### src/rtl/ripple_add_stage_pkg.sv
// Shared definitions for the ripple-carry add stage: FSM encoding and sizing helper.
package ripple_add_stage_pkg;

  typedef enum logic [1:0] {
    ST_IDLE   = 2'd0,
    ST_SETTLE = 2'd1,
    ST_DONE   = 2'd2
  } state_t;

  // Smallest number of bits able to index 'value' distinct states.
  function automatic int unsigned clog2(input int unsigned value);
    int unsigned r;
    r = 0;
    for (int unsigned i = 0; i < 32; i++) begin
      if ((64'd1 << i) < 64'(value)) r = i + 1;
    end
    return r;
  endfunction

endpackage

### src/rtl/ripple_add_stage_rca_core.sv
// Combinational n-bit ripple-carry adder built from a chain of full-adder cells.
module rca_core #(
  parameter int unsigned WIDTH = 4
) (
  output logic [WIDTH-1:0] sum,
  output logic             c_out,
  input  logic [WIDTH-1:0] a,
  input  logic [WIDTH-1:0] b,
  input  logic             c_in
);

  logic [WIDTH:0] carry;

  assign carry[0] = c_in;

  for (genvar i = 0; i < WIDTH; i++) begin : g_fa
    logic p;
    assign p          = a[i] ^ b[i];
    assign sum[i]     = p ^ carry[i];
    assign carry[i+1] = (a[i] & b[i]) | (p & carry[i]);
  end

  assign c_out = carry[WIDTH];

endmodule

### src/rtl/ripple_add_stage.sv
// Handshaked operand staging and timed result capture around a ripple-carry adder,
// with an optional running-total accumulate mode.
module ripple_add_stage
  import ripple_add_stage_pkg::*;
#(
  parameter int unsigned WIDTH      = 4,
  parameter int unsigned SETTLE_CYC = 3
) (
  input  logic             clk,
  input  logic             rst_n,
  input  logic             in_valid,
  output logic             in_ready,
  input  logic [WIDTH-1:0] a,
  input  logic [WIDTH-1:0] b,
  input  logic             c_in,
  input  logic             acc_en,
  output logic             out_valid,
  input  logic             out_ready,
  output logic [WIDTH-1:0] sum,
  output logic             c_out,
  output logic             ovf
);

  localparam int unsigned CNT_W = clog2(SETTLE_CYC + 1);
  localparam int unsigned MSB   = WIDTH - 1;

  state_t           state;
  state_t           state_nxt;
  logic [WIDTH-1:0] opa_r;
  logic [WIDTH-1:0] opb_r;
  logic             cin_r;
  logic [WIDTH-1:0] acc_r;
  logic [CNT_W-1:0] cnt;
  logic [WIDTH-1:0] core_sum;
  logic             core_cout;
  logic             core_ovf;
  logic             accept;
  logic             capture;

  rca_core #(.WIDTH(WIDTH)) u_core (
    .sum   (core_sum),
    .c_out (core_cout),
    .a     (opa_r),
    .b     (opb_r),
    .c_in  (cin_r)
  );

  assign core_ovf = (opa_r[MSB] == opb_r[MSB]) && (core_sum[MSB] != opa_r[MSB]);

  // Next-state and datapath load enables.
  always_comb begin
    state_nxt = state;
    accept    = 1'b0;
    capture   = 1'b0;
    case (state)
      ST_IDLE: begin
        if (in_valid) begin
          accept    = 1'b1;
          state_nxt = ST_SETTLE;
        end
      end
      ST_SETTLE: begin
        if (cnt == '0) begin
          capture   = 1'b1;
          state_nxt = ST_DONE;
        end
      end
      ST_DONE: begin
        if (out_ready) state_nxt = ST_IDLE;
      end
      default: state_nxt = ST_IDLE;
    endcase
  end

  // Handshake flags are registered decodes of the next state, so they track the state register exactly.
  always_ff @(posedge clk or negedge rst_n) begin
    if (!rst_n) begin
      state     <= ST_IDLE;
      in_ready  <= 1'b1;
      out_valid <= 1'b0;
    end else begin
      state     <= state_nxt;
      in_ready  <= (state_nxt == ST_IDLE);
      out_valid <= (state_nxt == ST_DONE);
    end
  end

  always_ff @(posedge clk or negedge rst_n) begin
    if (!rst_n) begin
      opa_r <= '0;
      opb_r <= '0;
      cin_r <= 1'b0;
      cnt   <= '0;
      acc_r <= '0;
      sum   <= '0;
      c_out <= 1'b0;
      ovf   <= 1'b0;
    end else begin
      if (accept) begin
        opa_r <= acc_en ? acc_r : a;
        opb_r <= b;
        cin_r <= c_in;
        cnt   <= CNT_W'(SETTLE_CYC - 1);
      end else if ((state == ST_SETTLE) && (cnt != '0)) begin
        cnt <= cnt - CNT_W'(1);
      end
      if (capture) begin
        sum   <= core_sum;
        c_out <= core_cout;
        ovf   <= core_ovf;
        acc_r <= core_sum;
      end
    end
  end

endmodule

### config.mk
export PLATFORM = asap7
export DESIGN_NAME = ripple_add_stage
export DESIGN_NICKNAME = d
export VERILOG_FILES = /design/src/rtl/ripple_add_stage_pkg.sv /design/src/rtl/ripple_add_stage_rca_core.sv /design/src/rtl/ripple_add_stage.sv
export SDC_FILE = /design/constraint.sdc
export NUM_CORES = 1
export LEC_CHECK = 0
export BUFFER_PORTS_ARGS = -buffer_cell BUFx2_ASAP7_75t_R
export CAP_MARGIN = 20
export CORE_UTILIZATION = 45
export CORNER = BC
export DETAILED_ROUTE_END_ITERATION = 8
export PLACE_DENSITY = 0.68
export SYNTH_ARGS = -nofsm -noshare
export SYNTH_HDL_FRONTEND = slang
export SYNTH_SLANG_ARGS = --single-unit
### constraint.sdc
# times in ps, capacitances in fF
create_clock -name clk -period 470 [get_ports clk]
set_input_delay 94 -clock clk [delete_from_list [all_inputs] [get_ports clk]]
set_output_delay 94 -clock clk [all_outputs]
set_load 2 [all_outputs]
* Word-level counts from Yosys, hierarchy flattened
Index checks and enable logic that the tools add are counted.
** Word-level totals
- Register bits :: 21
- Bits of input ports :: 14
- Output and inout bits :: 8
- Word-level logic and storage cells :: 54
** Operators by class
- Add/sub/neg operators :: 1
- Eq/ne operators :: 5
- Multiplexer cells :: 11
- Bitwise logic cells :: 20
- Reduce and logical (&&, ||, !) cells :: 7
** Operator list (number)
- $mux W2 :: 5
- $and A1 B1 Y1 :: 8
- $xor A1 B1 Y1 :: 8
- $logic_not A2 Y1 :: 3
- $pmux W2 S3 :: 1
- $eq A2 B2 Y1 const B :: 2
- $mux W1 :: 4
- $mux W4 :: 1
- $or A1 B1 Y1 :: 4
- $reduce_bool A2 Y1 :: 2
- $eq A2 B1 Y1 const B :: 1
- $logic_and A1 B1 Y1 :: 2
- $sub A2 B1 Y2 const B :: 1
- $eq A1 B1 Y1 :: 1
- $ne A1 B1 Y1 :: 1

* Depth between registers and ports, before layout
Gate-level depths: netlist of run 1.
- Word-level depth :: 10
- Gate-level depth with buffers :: 10
- Gate-level depth less buffers :: 10

* Modules after synthesis
A second synthesis of run 1 with hierarchy kept.
** Second synthesis, totals
- Cell total of the unflattened synthesis :: 111
- Area, all modules :: 15.265 um^2
** Modules (own cells, without submodules)
- ripple_add_stage :: instances 1, cells each 99, area each 13.866 um^2, seq. area each 7.582 um^2
- rca_core :: instances 1, cells each 12, area each 1.400 um^2, seq. area each 0.000 um^2

* Least setup slack after synthesis of run 1
Ideal clock, no wire load.
- Path kind :: reg2reg
- Start :: register opb_r[0]
- End :: register acc_r[3]
- Library setup time :: 15.1 ps
- Arrival time :: 193.3 ps
- Required time :: 454.9 ps
- Path slack :: 261.6 ps
- Cell stages (with the launch flop) :: 11
- Path buffers :: 0
- Clock period less this slack :: 208.4 ps
- Path through :: DFFASRHQNx1 -> INVx1 -> FAx1 -> INVx1 -> FAx1 -> INVx1 -> FAx1 -> INVx1 -> FAx1 -> AND4x1 -> AOI21x1
** Between the ends
- Word-level cells in the longest chain between the ends :: 8
- Elaborated cells on any way between the ends :: 9
- Those cells by class :: bitwise: 9
** RTL lines
- start: declaration :: RTL line ripple_add_stage.sv:30 : logic [WIDTH-1:0] opb_r;
- start signal: assignment :: RTL line ripple_add_stage.sv:91 : opb_r <= '0;
- start signal: assignment :: RTL line ripple_add_stage.sv:101 : opb_r <= b;
- $xor A1 B1 Y1 :: RTL line ripple_add_stage_rca_core.sv:18 : assign p = a[i] ^ b[i];
- $and A1 B1 Y1 :: RTL line ripple_add_stage_rca_core.sv:20 : assign carry[i+1] = (a[i] & b[i]) | (p & carry[i]);
- $or A1 B1 Y1 (*) :: RTL line ripple_add_stage_rca_core.sv:20
- $and A1 B1 Y1 (*) :: RTL line ripple_add_stage_rca_core.sv:20
- $or A1 B1 Y1 (*) :: RTL line ripple_add_stage_rca_core.sv:20
- $and A1 B1 Y1 (*) :: RTL line ripple_add_stage_rca_core.sv:20
- $or A1 B1 Y1 (*) :: RTL line ripple_add_stage_rca_core.sv:20
- $xor A1 B1 Y1 (*) :: RTL line ripple_add_stage_rca_core.sv:19 : assign sum[i] = p ^ carry[i];
- end signal: assignment :: RTL line ripple_add_stage.sv:111 : acc_r <= core_sum;
- end: declaration :: RTL line ripple_add_stage.sv:32 : logic [WIDTH-1:0] acc_r;
Every way passes the cells marked *; elsewhere a longest branch is shown, timed or not.
A chain may end at the register's enable or synchronous reset.

* Worst setup path in the final report of run 1
- Start :: register out_valid
- End :: output out_valid
** RTL lines
- start: declaration :: RTL line ripple_add_stage.sv:17 : output logic out_valid,
- start signal: assignment :: RTL line ripple_add_stage.sv:84 : out_valid <= (state_nxt == ST_DONE);
No word-level cell between the ends.

==> summary.txt, run 1 <==
Die
  – Die W: 7.931 um
  – Die area: 62.90 um^2
  – Initial core utilization: 47.44%
  – Die Ht: 7.931 um
  – FP Rows: 21
  – Core box area: 33.37 um^2
  – Io pins: 22

Detailed routing
  – Antenna viol nets, final: 0
  – First-pass iteration count of the detailed router: 2
  – DRT M2 WL: 104 um
  – Total Wirelength: 275 um
  – DR vias: 1072
  – # DRC: 0
  – DR iter-0 viols: 4
  – M3 routed WL: 128 um
  – Wire length per cell: 1.440 um
  – DR vias/cell: 5.613
  – M4 WL: 28 um

Clock tree
  – H-tree depth: 1
  – CTS resizes: 0
  – CTS tree: done
  – Number of CTS-inserted buffers: 3
  – Root Driver: BUFx2
  – Worst-skew pair later-pin latency: 34 ps
  – Post-CTS setup buffer count: 0
  – Clock Tree Buf Depth: 2
  – Post-CTS Hold Buffers: 0
  – Num Clock Sinks: 20
  – Clock-pin slew on the worst setup and hold paths: 25 ps

Global routing
  – Global-route total usage across every layer: 6.012%
  – Gr ovfl total: 0
  – Global-route wire length before repair: 467 um
  – Pin count of the biggest net entering global routing: 21
  – Number of global-route vias before repair: 1070

Setup path
  – Worst EP arrival: 133 ps
  – CP Capture Type: output pin
  – CP max FO: 8
  – CP delay by family, top: flip-flops
  – WS Path Type: reg -> out
  – Critical path's slowest cell: DFFASRHQNx1
  – Crit-path max cell delay: 67 ps
  – Critical path launch point type: flip-flop
  – Critical path buffers and inverters: 2
  – Critical-path cell list: INVx2, BUFx2
  – R2R depth: 10
  – Critical Path Stages: 2
  – FF-to-FF setup slack: 249 ps
  – Worst Path Required: 376 ps

Layout
  – Layout Cells excl Fill: 191
  – Final instance area: 19.25 um^2
  – Layout cell share with drive strength beyond 1: 31.54%
  – Nets@finish: 168
  – Util after Layout: 57.67%
  – Synth-to-layout area growth: 21.55%
  – Fillers: 173
  – Diodes inserted: 0

Yosys
  – Ys Warns: 1
  – Cell variety after synth: 25
  – Mapped Avg Cell Area: 0.1439 um^2
  – Share of the yosys chip area belonging to registers: 47.88%
  – Netlist Area Pre-Place: 15.83 um^2
  – Library cell with the largest summed area after synthesis: DFFASRHQNx1
  – Mapped Cells: 110
  – Ranking of synthesized cells by area: DFFASRHQNx1, AO21x1, INVx1, FAx1, AOI21x1
  – Synth top area share: 47.88%
  – #FFs+latches synth: 20

Run
  – Max Cap Viol: 0

STA
  – Post-layout minimum cycle time: 227.5 ps
  – Final max-slew violation count: 0
  – RSZ-0062 raised after global routing: false
  – Fin. Hold Viols: 0
  – Setup TNS Final: 0 ps
  – Final Setup Violations: 0
  – Final Worst Setup Slack: 242.5 ps
  – Worst-Margin Slew: 66.81 ps
  – Max Fclk: 4.396 GHz
  – Max_slew headroom: 79.12%
  – Final period util: 48.40%
  – Final Skew: 2.376 ps

Place
  – Area after DPL: 18.85 um^2
  – Placer Congestion: 0.5083
  – IO buf count: 21
  – DP Wirelength: 210.2 um
  – Place WS: 251.2 ps
  – Dpl cells: 187

Power and ir drop
  – Maximum vdd drop: 0.008350 V
  – Pleak: 0.008752 uW
  – Pwr/cell area: 18760 nW/um^2

Worst hold path
  – Worst Hold Class: reg -> reg
  – Hold Path Depth: 1

Outcome
  – Status: complete, no violations
==> cells in the mapped netlist (all sizes together) <==
cell type,count
AND2,6
AND3,5
AND4,5
AO21,11
AO22,1
AO31,1
AO32,1
AOI21,5
BUF,5
DFFASRHQN,20
FA,4
INV,24
NAND2,6
NAND3,1
NOR2,1
OA21,5
OA31,1
OR2,5
OR3,2
TIEHI,1
==> per-layer routing <==
metal  vias up  track usage (%)  share of wire, %
M7           -                0                 0
M1         397                -                 -
M6           0                0                 0
M5           0            2.714               5.5
M4          16            2.066                10
M3          66            11.73                47
M2         593            13.08                38
==> worst paths after layout <==
path	start	to
worst max-delay path	out_valid$_DFF_PN0_	out_valid
worst min-delay path	c_out$_DFFE_PN0P_	c_out$_DFFE_PN0P_
worst max register to register	opb_r[0]$_DFFE_PN0P_	acc_r[3]$_DFFE_PN0P_
worst min register to register	c_out$_DFFE_PN0P_	c_out$_DFFE_PN0P_
max in group asynchronous	rst_n	in_ready$_DFF_PN1_
min in group asynchronous	rst_n	opa_r[1]$_DFFE_PN0P_
==> sequential cells by signal (all words and copies together) (netlist names), 2 cells and up <==
signal and count:
cnt 2, opa_r 4, opb_r 4, acc_r 4
==> layout make-up <==
class | count | area [um^2] | area share, %
tap | 42 | 1.225 | 6.364
sequential | 20 | 7.582 | 39.39
tie | 20 | 0.8748 | 4.545
clock buffer | 4 | 0.3937 | 2.045
inverter | 24 | 1.094 | 5.682
timing repair buffer | 21 | 1.531 | 7.955
multi-input combinational | 60 | 6.546 | 34.02
==> through the flow <==
stage          power (uW)  hold slack (ps)
2_1_floorplan       304.5            38.12
3_3_place_gp        322.5            39.40
3_5_place_dp        325.9            39.59
4_1_cts             363.1            40.51
5_1_grt             375.8            41.05
6_report            361.0            41.01
==> layout by cell type, fill, tap and decap left out, types with 5 or more instances in the layout <==
master,synthesis,routed
INVx1,21,21
OA21x2,5,5
AND4x1,5,5
AOI21x1,5,5
AND2x2,6,6
OR2x2,5,5
BUFx2,1,24
DFFASRHQNx1,20,20
TIEHIx1,1,20
AO21x1,11,11
NAND2x1,6,6
==> cells by family after synthesis <==
logic type | share of synthesized area (%)
AO/OA/AOI/OAI | 17.40
adder cells (fa/ha/maj) | 5.157
buffers and inverters | 10.50
flip-flops | 47.88
other | 0.2762
AND/OR/NAND/NOR | 18.78
==> where the power goes <==
| group | total (uW) | switching, uW | internal, uW |
|---|---|---|---|
| combinational | 183 | 97.3 | 86.1 |
| sequential | 140 | 28.8 | 111 |
| clock | 37.9 | 19.7 | 18.2 |
| total | 361 | 146 | 215 |
(Power assumes the default switching activity.)
==> inputs of run 2 (changes only) <==
==> constraint.sdc (replaced) <==
# times in ps, capacitances in fF
create_clock -name clk -period 220 [get_ports clk]
set_input_delay 44 -clock clk [delete_from_list [all_inputs] [get_ports clk]]
set_output_delay 44 -clock clk [all_outputs]
set_load 2 [all_outputs]
==> summary.txt, run 2 (synthesis gave the netlist of run 1 again) <==
Setup path
  – Worst path most repeated cell: FAx1
  – CP delay by family, top: adder cells (was flip-flops)
  – Worst EP arrival: 241 ps (was 133 ps)
  – Worst r2r dst: acc_r[3]$_DFFE_PN0P_ (unchanged)
  – Critical path buffers and inverters: 4 (was 2)
  – CP max FO: 2 (was 8)
  – Worst Path Required: 241 ps (was 376 ps)
  – Critical-path cell list: INVx2, FAx1, INVx1, FAx1, INVx1, FAx1, INVx1, FAx1, AND4x1, AOI21x1 (was INVx2, BUFx2)
  – Critical path's slowest cell: DFFASRHQNx1 (unchanged)
  – Crit-path max cell delay: 46 ps (was 67 ps)
  – CP Capture Type: flip-flop (was output pin)
  – FF-to-FF setup slack: 0.4 ps (was 249 ps)
  – WS Path Type: reg -> reg (was reg -> out)
  – Critical path launch point type: flip-flop (unchanged)
  – Worst r2r src: opa_r[0]$_DFFE_PN0P_ (was opb_r[0]$_DFFE_PN0P_)
  – R2R depth: 10 (unchanged)

Clock tree
  – Clock-pin slew on the worst setup and hold paths: 24 ps (was 25 ps)
  – H-tree depth: 1 (unchanged)
  – Num Clock Sinks: 20 (unchanged)
  – Root Driver: BUFx2 (unchanged)
  – Number of CTS-inserted buffers: 3 (unchanged)
  – CTS tree: done (unchanged)
  – Post-CTS setup buffer count: 0 (unchanged)
  – Worst-skew pair later-pin latency: 33 ps (was 34 ps)
  – Clock Tree Buf Depth: 2 (unchanged)

Global routing
  – Global-route wire length before repair: 462 um (was 467 um)
  – Number of global-route vias before repair: 1059 (was 1070)
  – Gr ovfl total: 0 (unchanged)
  – Pin count of the biggest net entering global routing: 21 (unchanged)
  – Global-route total usage across every layer: 6.073% (was 6.012%)

STA
  – Setup TNS Final: 0 ps (unchanged)
  – Worst-Margin Slew: 66.69 ps (was 66.81 ps)
  – RSZ-0062 raised after global routing: true (was false)
  – Max Fclk: 4.553 GHz
  – Final max-slew violation count: 0 (unchanged)
  – Final period util: 99.83%
  – Final Setup Violations: 0 (unchanged)
  – Max_slew headroom: 79.16% (was 79.12%)
  – Post-layout minimum cycle time: 219.6 ps
  – Final Skew: 2.281 ps (was 2.376 ps)
  – Fin. Hold Viols: 0 (unchanged)

Detailed routing
  – Wire length per cell: 1.445 um (was 1.440 um)
  – DR iter-0 viols: 23 (was 4)
  – First-pass iteration count of the detailed router: 2 (unchanged)
  – # DRC: 0 (unchanged)
  – Antenna viol nets, final: 0 (unchanged)
  – DR vias/cell: 5.508 (was 5.613)
  – Total Wirelength: 276 um (was 275 um)
  – DR vias: 1052 (was 1072)

Die
  – Initial core utilization: 47.44% (unchanged)
  – Die W: 7.931 um (unchanged)
  – FP Rows: 21 (unchanged)
  – Io pins: 22 (unchanged)
  – Die area: 62.90 um^2 (unchanged)
  – Core box area: 33.37 um^2 (unchanged)
  – Die Ht: 7.931 um (unchanged)

Power and ir drop
  – Pwr/cell area: 40060 nW/um^2 (was 18760 nW/um^2)
  – Internal: 460.1 uW (was 215.2 uW)
  – Flop pwr share: 38.9% (was 38.7%)
  – Pleak: 0.008789 uW (was 0.008752 uW)
  – Comb power frac: 50.7% (was 50.8%)
  – Switching power total: 311.9 uW (was 145.8 uW)
  – Switching share of total power: 40.40% (was 40.39%)
  – Maximum vdd drop: 0.01812 V (was 0.008350 V)
  – Clock share of power: 10.3% (was 10.5%)

Layout
  – FF+latch area: 7.582 um^2 (unchanged)
  – Fillers: 186 (was 173)
  – Layout cell share with drive strength beyond 1: 32.89% (was 31.54%)
  – Final instance area: 19.27 um^2 (was 19.25 um^2)
  – Diodes inserted: 0 (unchanged)
  – Commonest non-fill, non-tap cell in the layout: BUFx2 (unchanged)
  – Biggest regs: acc_r x4, opa_r x4, opb_r x4 (unchanged)
  – Area of the multi-input gates: 6.546 um^2 (unchanged)
  – Synth-to-layout area growth: 21.73% (was 21.55%)
  – Nets@finish: 168 (unchanged)
  – Most frequent cells in the layout: BUFx2, DFFASRHQNx1, TIEHIx1 (was BUFx2, INVx1, DFFASRHQNx1, TIEHIx1, AO21x1)

Place
  – IO buf count: 21 (unchanged)
  – Placer Congestion: 0.5086 (was 0.5083)
  – Area after DPL: 18.85 um^2 (unchanged)
  – DP Wirelength: 211 um (was 210.2 um)

Outcome
  – Status: complete, no violations (unchanged)

Worst hold path
  – Worst Hold Class: in -> async (was reg -> reg)

Run
  – Max Cap Viol: 0 (unchanged)
[run 2: cell count changes in the layout (fill, tap and decap cells not counted)]
cell and delta:
INVx2 +2, INVx1 -2
[run 2: worst max path at each step]
stage	from	to	slack (ps)	depth (start not counted)
after floorplan	opb_r[0]$_DFFE_PN0P_	acc_r[3]$_DFFE_PN0P_	12	10
after global placement	opb_r[0]$_DFFE_PN0P_	acc_r[3]$_DFFE_PN0P_	6	10
after detailed placement	opa_r[0]$_DFFE_PN0P_	acc_r[3]$_DFFE_PN0P_	2	10
after CTS	opa_r[0]$_DFFE_PN0P_	acc_r[3]$_DFFE_PN0P_	-0.4	10
after global routing	opa_r[0]$_DFFE_PN0P_	acc_r[3]$_DFFE_PN0P_	-11	10
final	opa_r[0]$_DFFE_PN0P_	acc_r[3]$_DFFE_PN0P_	0.4	10
[run 2: through the flow]
step / hold slack, ps / worst slack (ps) / utilization, % / std cells / power, uW
finish: 16.03 / 0.3630 / 57.75 / 191 / 772.1
global route: 14.65 / -11.27 / 57.75 / 191 / 803.5
CTS: 15.85 / -0.3842 / 57.75 / 191 / 776.5
detailed placement: 39.78 / 1.861 / 56.49 / 187 / 695.9
global placement: 39.40 / 5.966 / 56.49 / 187 / 688.9
floorplan: 18.21 / 11.60 / - / 129 / 650.6
[run 2: layout make-up]
| cell class | count | area share [%] |
|---|---|---|
| Multi-Input combinational cell | 60 | 33.96 |
| Clock buffer | 4 | 2.042 |
| Tap cell | 42 | 6.354 |
| Inverter | 24 | 5.824 |
| Sequential cell | 20 | 39.33 |
| Tie cell | 20 | 4.539 |
| Timing Repair Buffer | 21 | 7.942 |
[run 2: per-layer routing]
metal,vias up,GRT usage [%],wire [um]
M1,398,-,-
M2,569,12.91,103
M3,69,11.68,128
M4,16,2.204,28
M5,0,3.214,16
M6,0,0,0
M7,-,0,0
[run 2: power groups by stage]
stage	logic (uW)	registers (uW)	clock network, uW
floorplan	374	277	0
global placement	387	302	0
detailed placement	393	303	0
CTS	394	301	81.9
global route	413	304	85.9
finish	392	301	79.7
[run 2: worst register-to-register path: cells and delay by family (launching register included)]
| family | cells | stage delay (ps) |
|---|---|---|
| adders and majority gates | 4 | 84 |
| buffers and inverters | 4 | 49 |
| DFF | 1 | 46 |
| AOI/OAI and AO/OA | 1 | 10 |
| and+or+nand+nor | 1 | 18 |
[run 2: timing repair]
action	in CTS	in global routing
gates resized for setup	2	0
hold buffers	0	0
setup endpoints to repair	1	1
==> inputs of run 3 (changes only) <==
--- a/config.mk
+++ b/config.mk
@@ -7,10 +7,12 @@
 export LEC_CHECK = 0
 export BUFFER_PORTS_ARGS = -buffer_cell BUFx2_ASAP7_75t_R
 export CAP_MARGIN = 20
+export CORE_MARGIN = 1
 export CORE_UTILIZATION = 45
 export CORNER = BC
 export DETAILED_ROUTE_END_ITERATION = 8
 export PLACE_DENSITY = 0.68
+export REMOVE_ABC_BUFFERS = 1
 export SYNTH_ARGS = -nofsm -noshare
 export SYNTH_HDL_FRONTEND = slang
 export SYNTH_SLANG_ARGS = --single-unit
==> constraint.sdc (replaced) <==
# times in ps, capacitances in fF
create_clock -name clk -period 213 [get_ports clk]
set_input_delay 42.6 -clock clk [delete_from_list [all_inputs] [get_ports clk]]
set_output_delay 42.6 -clock clk [all_outputs]
set_load 2 [all_outputs]
==> summary.txt, run 3 (synthesis gave the netlist of run 1 again) <==
Outcome
  – Status: finished with violations (was complete, no violations)
  – Failing checks: setup timing

Place
  – Place WS: -4.987 ps (was 1.861 ps)
  – DP Wirelength: 204.1 um (was 211 um)
  – IO buf count: 21 (unchanged)
  – Dpl cells: 187 (unchanged)
  – Placer Congestion: 0.4910 (was 0.5086)

Detailed routing
  – M4 WL: 27 um (was 28 um)
  – DR iter-0 viols: 1 (was 23)
  – First-pass iteration count of the detailed router: 2 (unchanged)
  – DRT M2 WL: 98 um (was 103 um)
  – DR vias/cell: 5.602 (was 5.508)
  – # DRC: 0 (unchanged)
  – Wire length per cell: 1.435 um (was 1.445 um)
  – Antenna viol nets, final: 0 (unchanged)
  – Total Wirelength: 274 um (was 276 um)
  – DR vias: 1070 (was 1052)
  – M3 routed WL: 133 um (was 128 um)

Layout
  – Biggest regs: acc_r x4, opa_r x4, opb_r x4 (unchanged)
  – Area of the multi-input gates: 6.546 um^2 (unchanged)
  – Synth-to-layout area growth: 21.18% (was 21.73%)
  – Nets@finish: 169 (was 168)
  – Commonest non-fill, non-tap cell in the layout: BUFx2 (unchanged)
  – Layout cell share with drive strength beyond 1: 32.89% (unchanged)
  – FF+latch area: 7.582 um^2 (unchanged)
  – Most frequent cells in the layout: BUFx2, DFFASRHQNx1, TIEHIx1 (unchanged)
  – Layout Cells excl Fill: 191 (unchanged)
  – Fillers: 168 (was 186)
  – Diodes inserted: 0 (unchanged)

Die
  – Die area: 62.90 um^2 (unchanged)
  – Io pins: 22 (unchanged)
  – Die Ht: 7.931 um (unchanged)
  – FP Rows: 21 (unchanged)
  – Core box area: 33.37 um^2 (unchanged)
  – Initial core utilization: 47.44% (unchanged)
  – Die W: 7.931 um (unchanged)

Setup path
  – WS Path Type: reg -> reg (unchanged)
  – Critical-path cell list: INVx2, FAx1, INVx1, FAx1, INVx1, FAx1, INVx1, FAx1, AND4x1, AOI21x1 (unchanged)
  – CP max FO: 2 (unchanged)
  – Worst r2r src: opb_r[0]$_DFFE_PN0P_ (was opa_r[0]$_DFFE_PN0P_)
  – Worst EP arrival: 239 ps (was 241 ps)
  – FF-to-FF setup slack: -5 ps (was 0.4 ps)
  – Worst Path Required: 234 ps (was 241 ps)
  – Critical path launch point type: flip-flop (unchanged)
  – Worst r2r dst: acc_r[3]$_DFFE_PN0P_ (unchanged)
  – R2R depth: 10 (unchanged)
  – Critical path's slowest cell: DFFASRHQNx1 (unchanged)
  – Crit-path max cell delay: 45 ps (was 46 ps)
  – Worst path most repeated cell: FAx1 (unchanged)
  – CP delay by family, top: adder cells (unchanged)
  – CP Capture Type: flip-flop (unchanged)
  – Critical path buffers and inverters: 4 (unchanged)

STA
  – Max_slew headroom: 78.53% (was 79.16%)
  – RSZ-0062 raised after global routing: true (unchanged)
  – Fin. Hold Viols: 0 (unchanged)
  – Final Setup Violations: 1 (was 0)
  – Worst-Margin Slew: 68.70 ps (was 66.69 ps)
  – Final max-slew violation count: 0 (unchanged)
  – Final Skew: 1.953 ps (was 2.281 ps)
  – Final Worst Setup Slack: -5.394 ps (was 0.3630 ps)
  – Max Fclk: 4.579 GHz (was 4.553 GHz)
  – Post-layout minimum cycle time: 218.4 ps (was 219.6 ps)
  – Final period util: 102.5% (was 99.83%)

Power and ir drop
  – Pleak: 0.008703 uW (was 0.008789 uW)
  – Comb power frac: 52.9% (was 50.7%)
  – Switching share of total power: 41.01% (was 40.40%)
  – Pwr/cell area: 40850 nW/um^2 (was 40060 nW/um^2)
  – Flop pwr share: 39.4% (was 38.9%)
  – Switching power total: 321.5 uW (was 311.9 uW)
  – Internal: 462.4 uW (was 460.1 uW)
  – Clock share of power: 7.7% (was 10.3%)
  – Maximum vdd drop: 0.02254 V (was 0.01812 V)

Global routing
  – Global-route wire length before repair: 452 um (was 462 um)
  – Number of global-route vias before repair: 1023 (was 1059)
  – Gr ovfl total: 0 (unchanged)
  – Pin count of the biggest net entering global routing: 21 (unchanged)
  – Global-route total usage across every layer: 5.894% (was 6.073%)

Clock tree
  – Num Clock Sinks: 20 (unchanged)
  – CTS tree: done (unchanged)
  – Clock Tree Buf Depth: 2 (unchanged)
  – H-tree depth: 1 (unchanged)
  – Clock-pin slew on the worst setup and hold paths: 23 ps (was 24 ps)
  – Number of CTS-inserted buffers: 3 (unchanged)
  – Root Driver: BUFx2 (unchanged)
  – Post-CTS Hold Buffers: 0 (unchanged)
  – Worst-skew pair later-pin latency: 33 ps (about the same)

Run
  – Max Cap Viol: 0 (unchanged)

Worst hold path
  – Worst Hold Class: in -> async (unchanged)
[run 3: changes by cell type in the layout (fill, tap and decap cells not counted)]
| cell | delta |
|---|---|
| BUFx8 | -1 |
| BUFx3 | +1 |
[run 3: layout make-up]
type                            instances  share of cell area [%]
Multi-Input combinational cell         60                   34.12
Timing Repair Buffer                   22                   8.435
Sequential cell                        20                   39.51
Clock buffer                            3                   1.140
Tap cell                               42                   6.383
Inverter                               24                   5.851
Tie cell                               20                   4.559
[run 3: how the worst max path moves through the flow]
stage / from / slack, ps / cells past startpoint / endpoint
finish: opb_r[0]$_DFFE_PN0P_ / -5 / 10 / acc_r[3]$_DFFE_PN0P_
global route: opb_r[0]$_DFFE_PN0P_ / -16 / 10 / acc_r[3]$_DFFE_PN0P_
CTS: opb_r[0]$_DFFE_PN0P_ / -6 / 10 / acc_r[3]$_DFFE_PN0P_
detailed placement: opb_r[0]$_DFFE_PN0P_ / -5 / 10 / acc_r[3]$_DFFE_PN0P_
global placement: opb_r[0]$_DFFE_PN0P_ / -2 / 10 / acc_r[3]$_DFFE_PN0P_
floorplan: opb_r[0]$_DFFE_PN0P_ / 4 / 10 / acc_r[3]$_DFFE_PN0P_
[run 3: power groups by stage]
stage	Combinational [uW]	Sequential [uW]	Clock, uW
floorplan	337	306	0
global placement	401	311	0
detailed placement	404	312	0
CTS	406	308	61.2
global route	435	314	64.8
finish	415	309	60.2
[run 3: stage by stage]
stage	instance area [um^2]	power, uW	util (%)	hold WS, ps	setup TNS (ps)
global placement	18.85	711.6	56.49	39.31	-1.873
finish	19.19	783.9	57.49	14.20	-5.394
CTS	19.09	775.0	57.19	15.14	-6.473
global route	19.19	813.9	57.49	15.19	-16.79
floorplan	16.10	642.3	-	16.81	0
detailed placement	18.85	716.5	56.49	40.01	-4.987
[run 3: metal layers]
| metal | vias to the layer above | share of wire, % | global-route usage [%] |
|---|---|---|---|
| M1 | 398 | - | - |
| M2 | 594 | 36 | 13.12 |
| M3 | 62 | 49 | 11.63 |
| M4 | 16 | 9.9 | 1.791 |
| M5 | 0 | 4.7 | 2.429 |
| M6 | 0 | 0 | 0 |
| M7 | - | 0 | 0 |
[run 3: timing repair]
| item | CTS | global route |
|---|---|---|
| setup buffers | 0 | 1 |
| endpoints found under the setup margin | 1 | 2 |
| resized for setup | 1 | 1 |
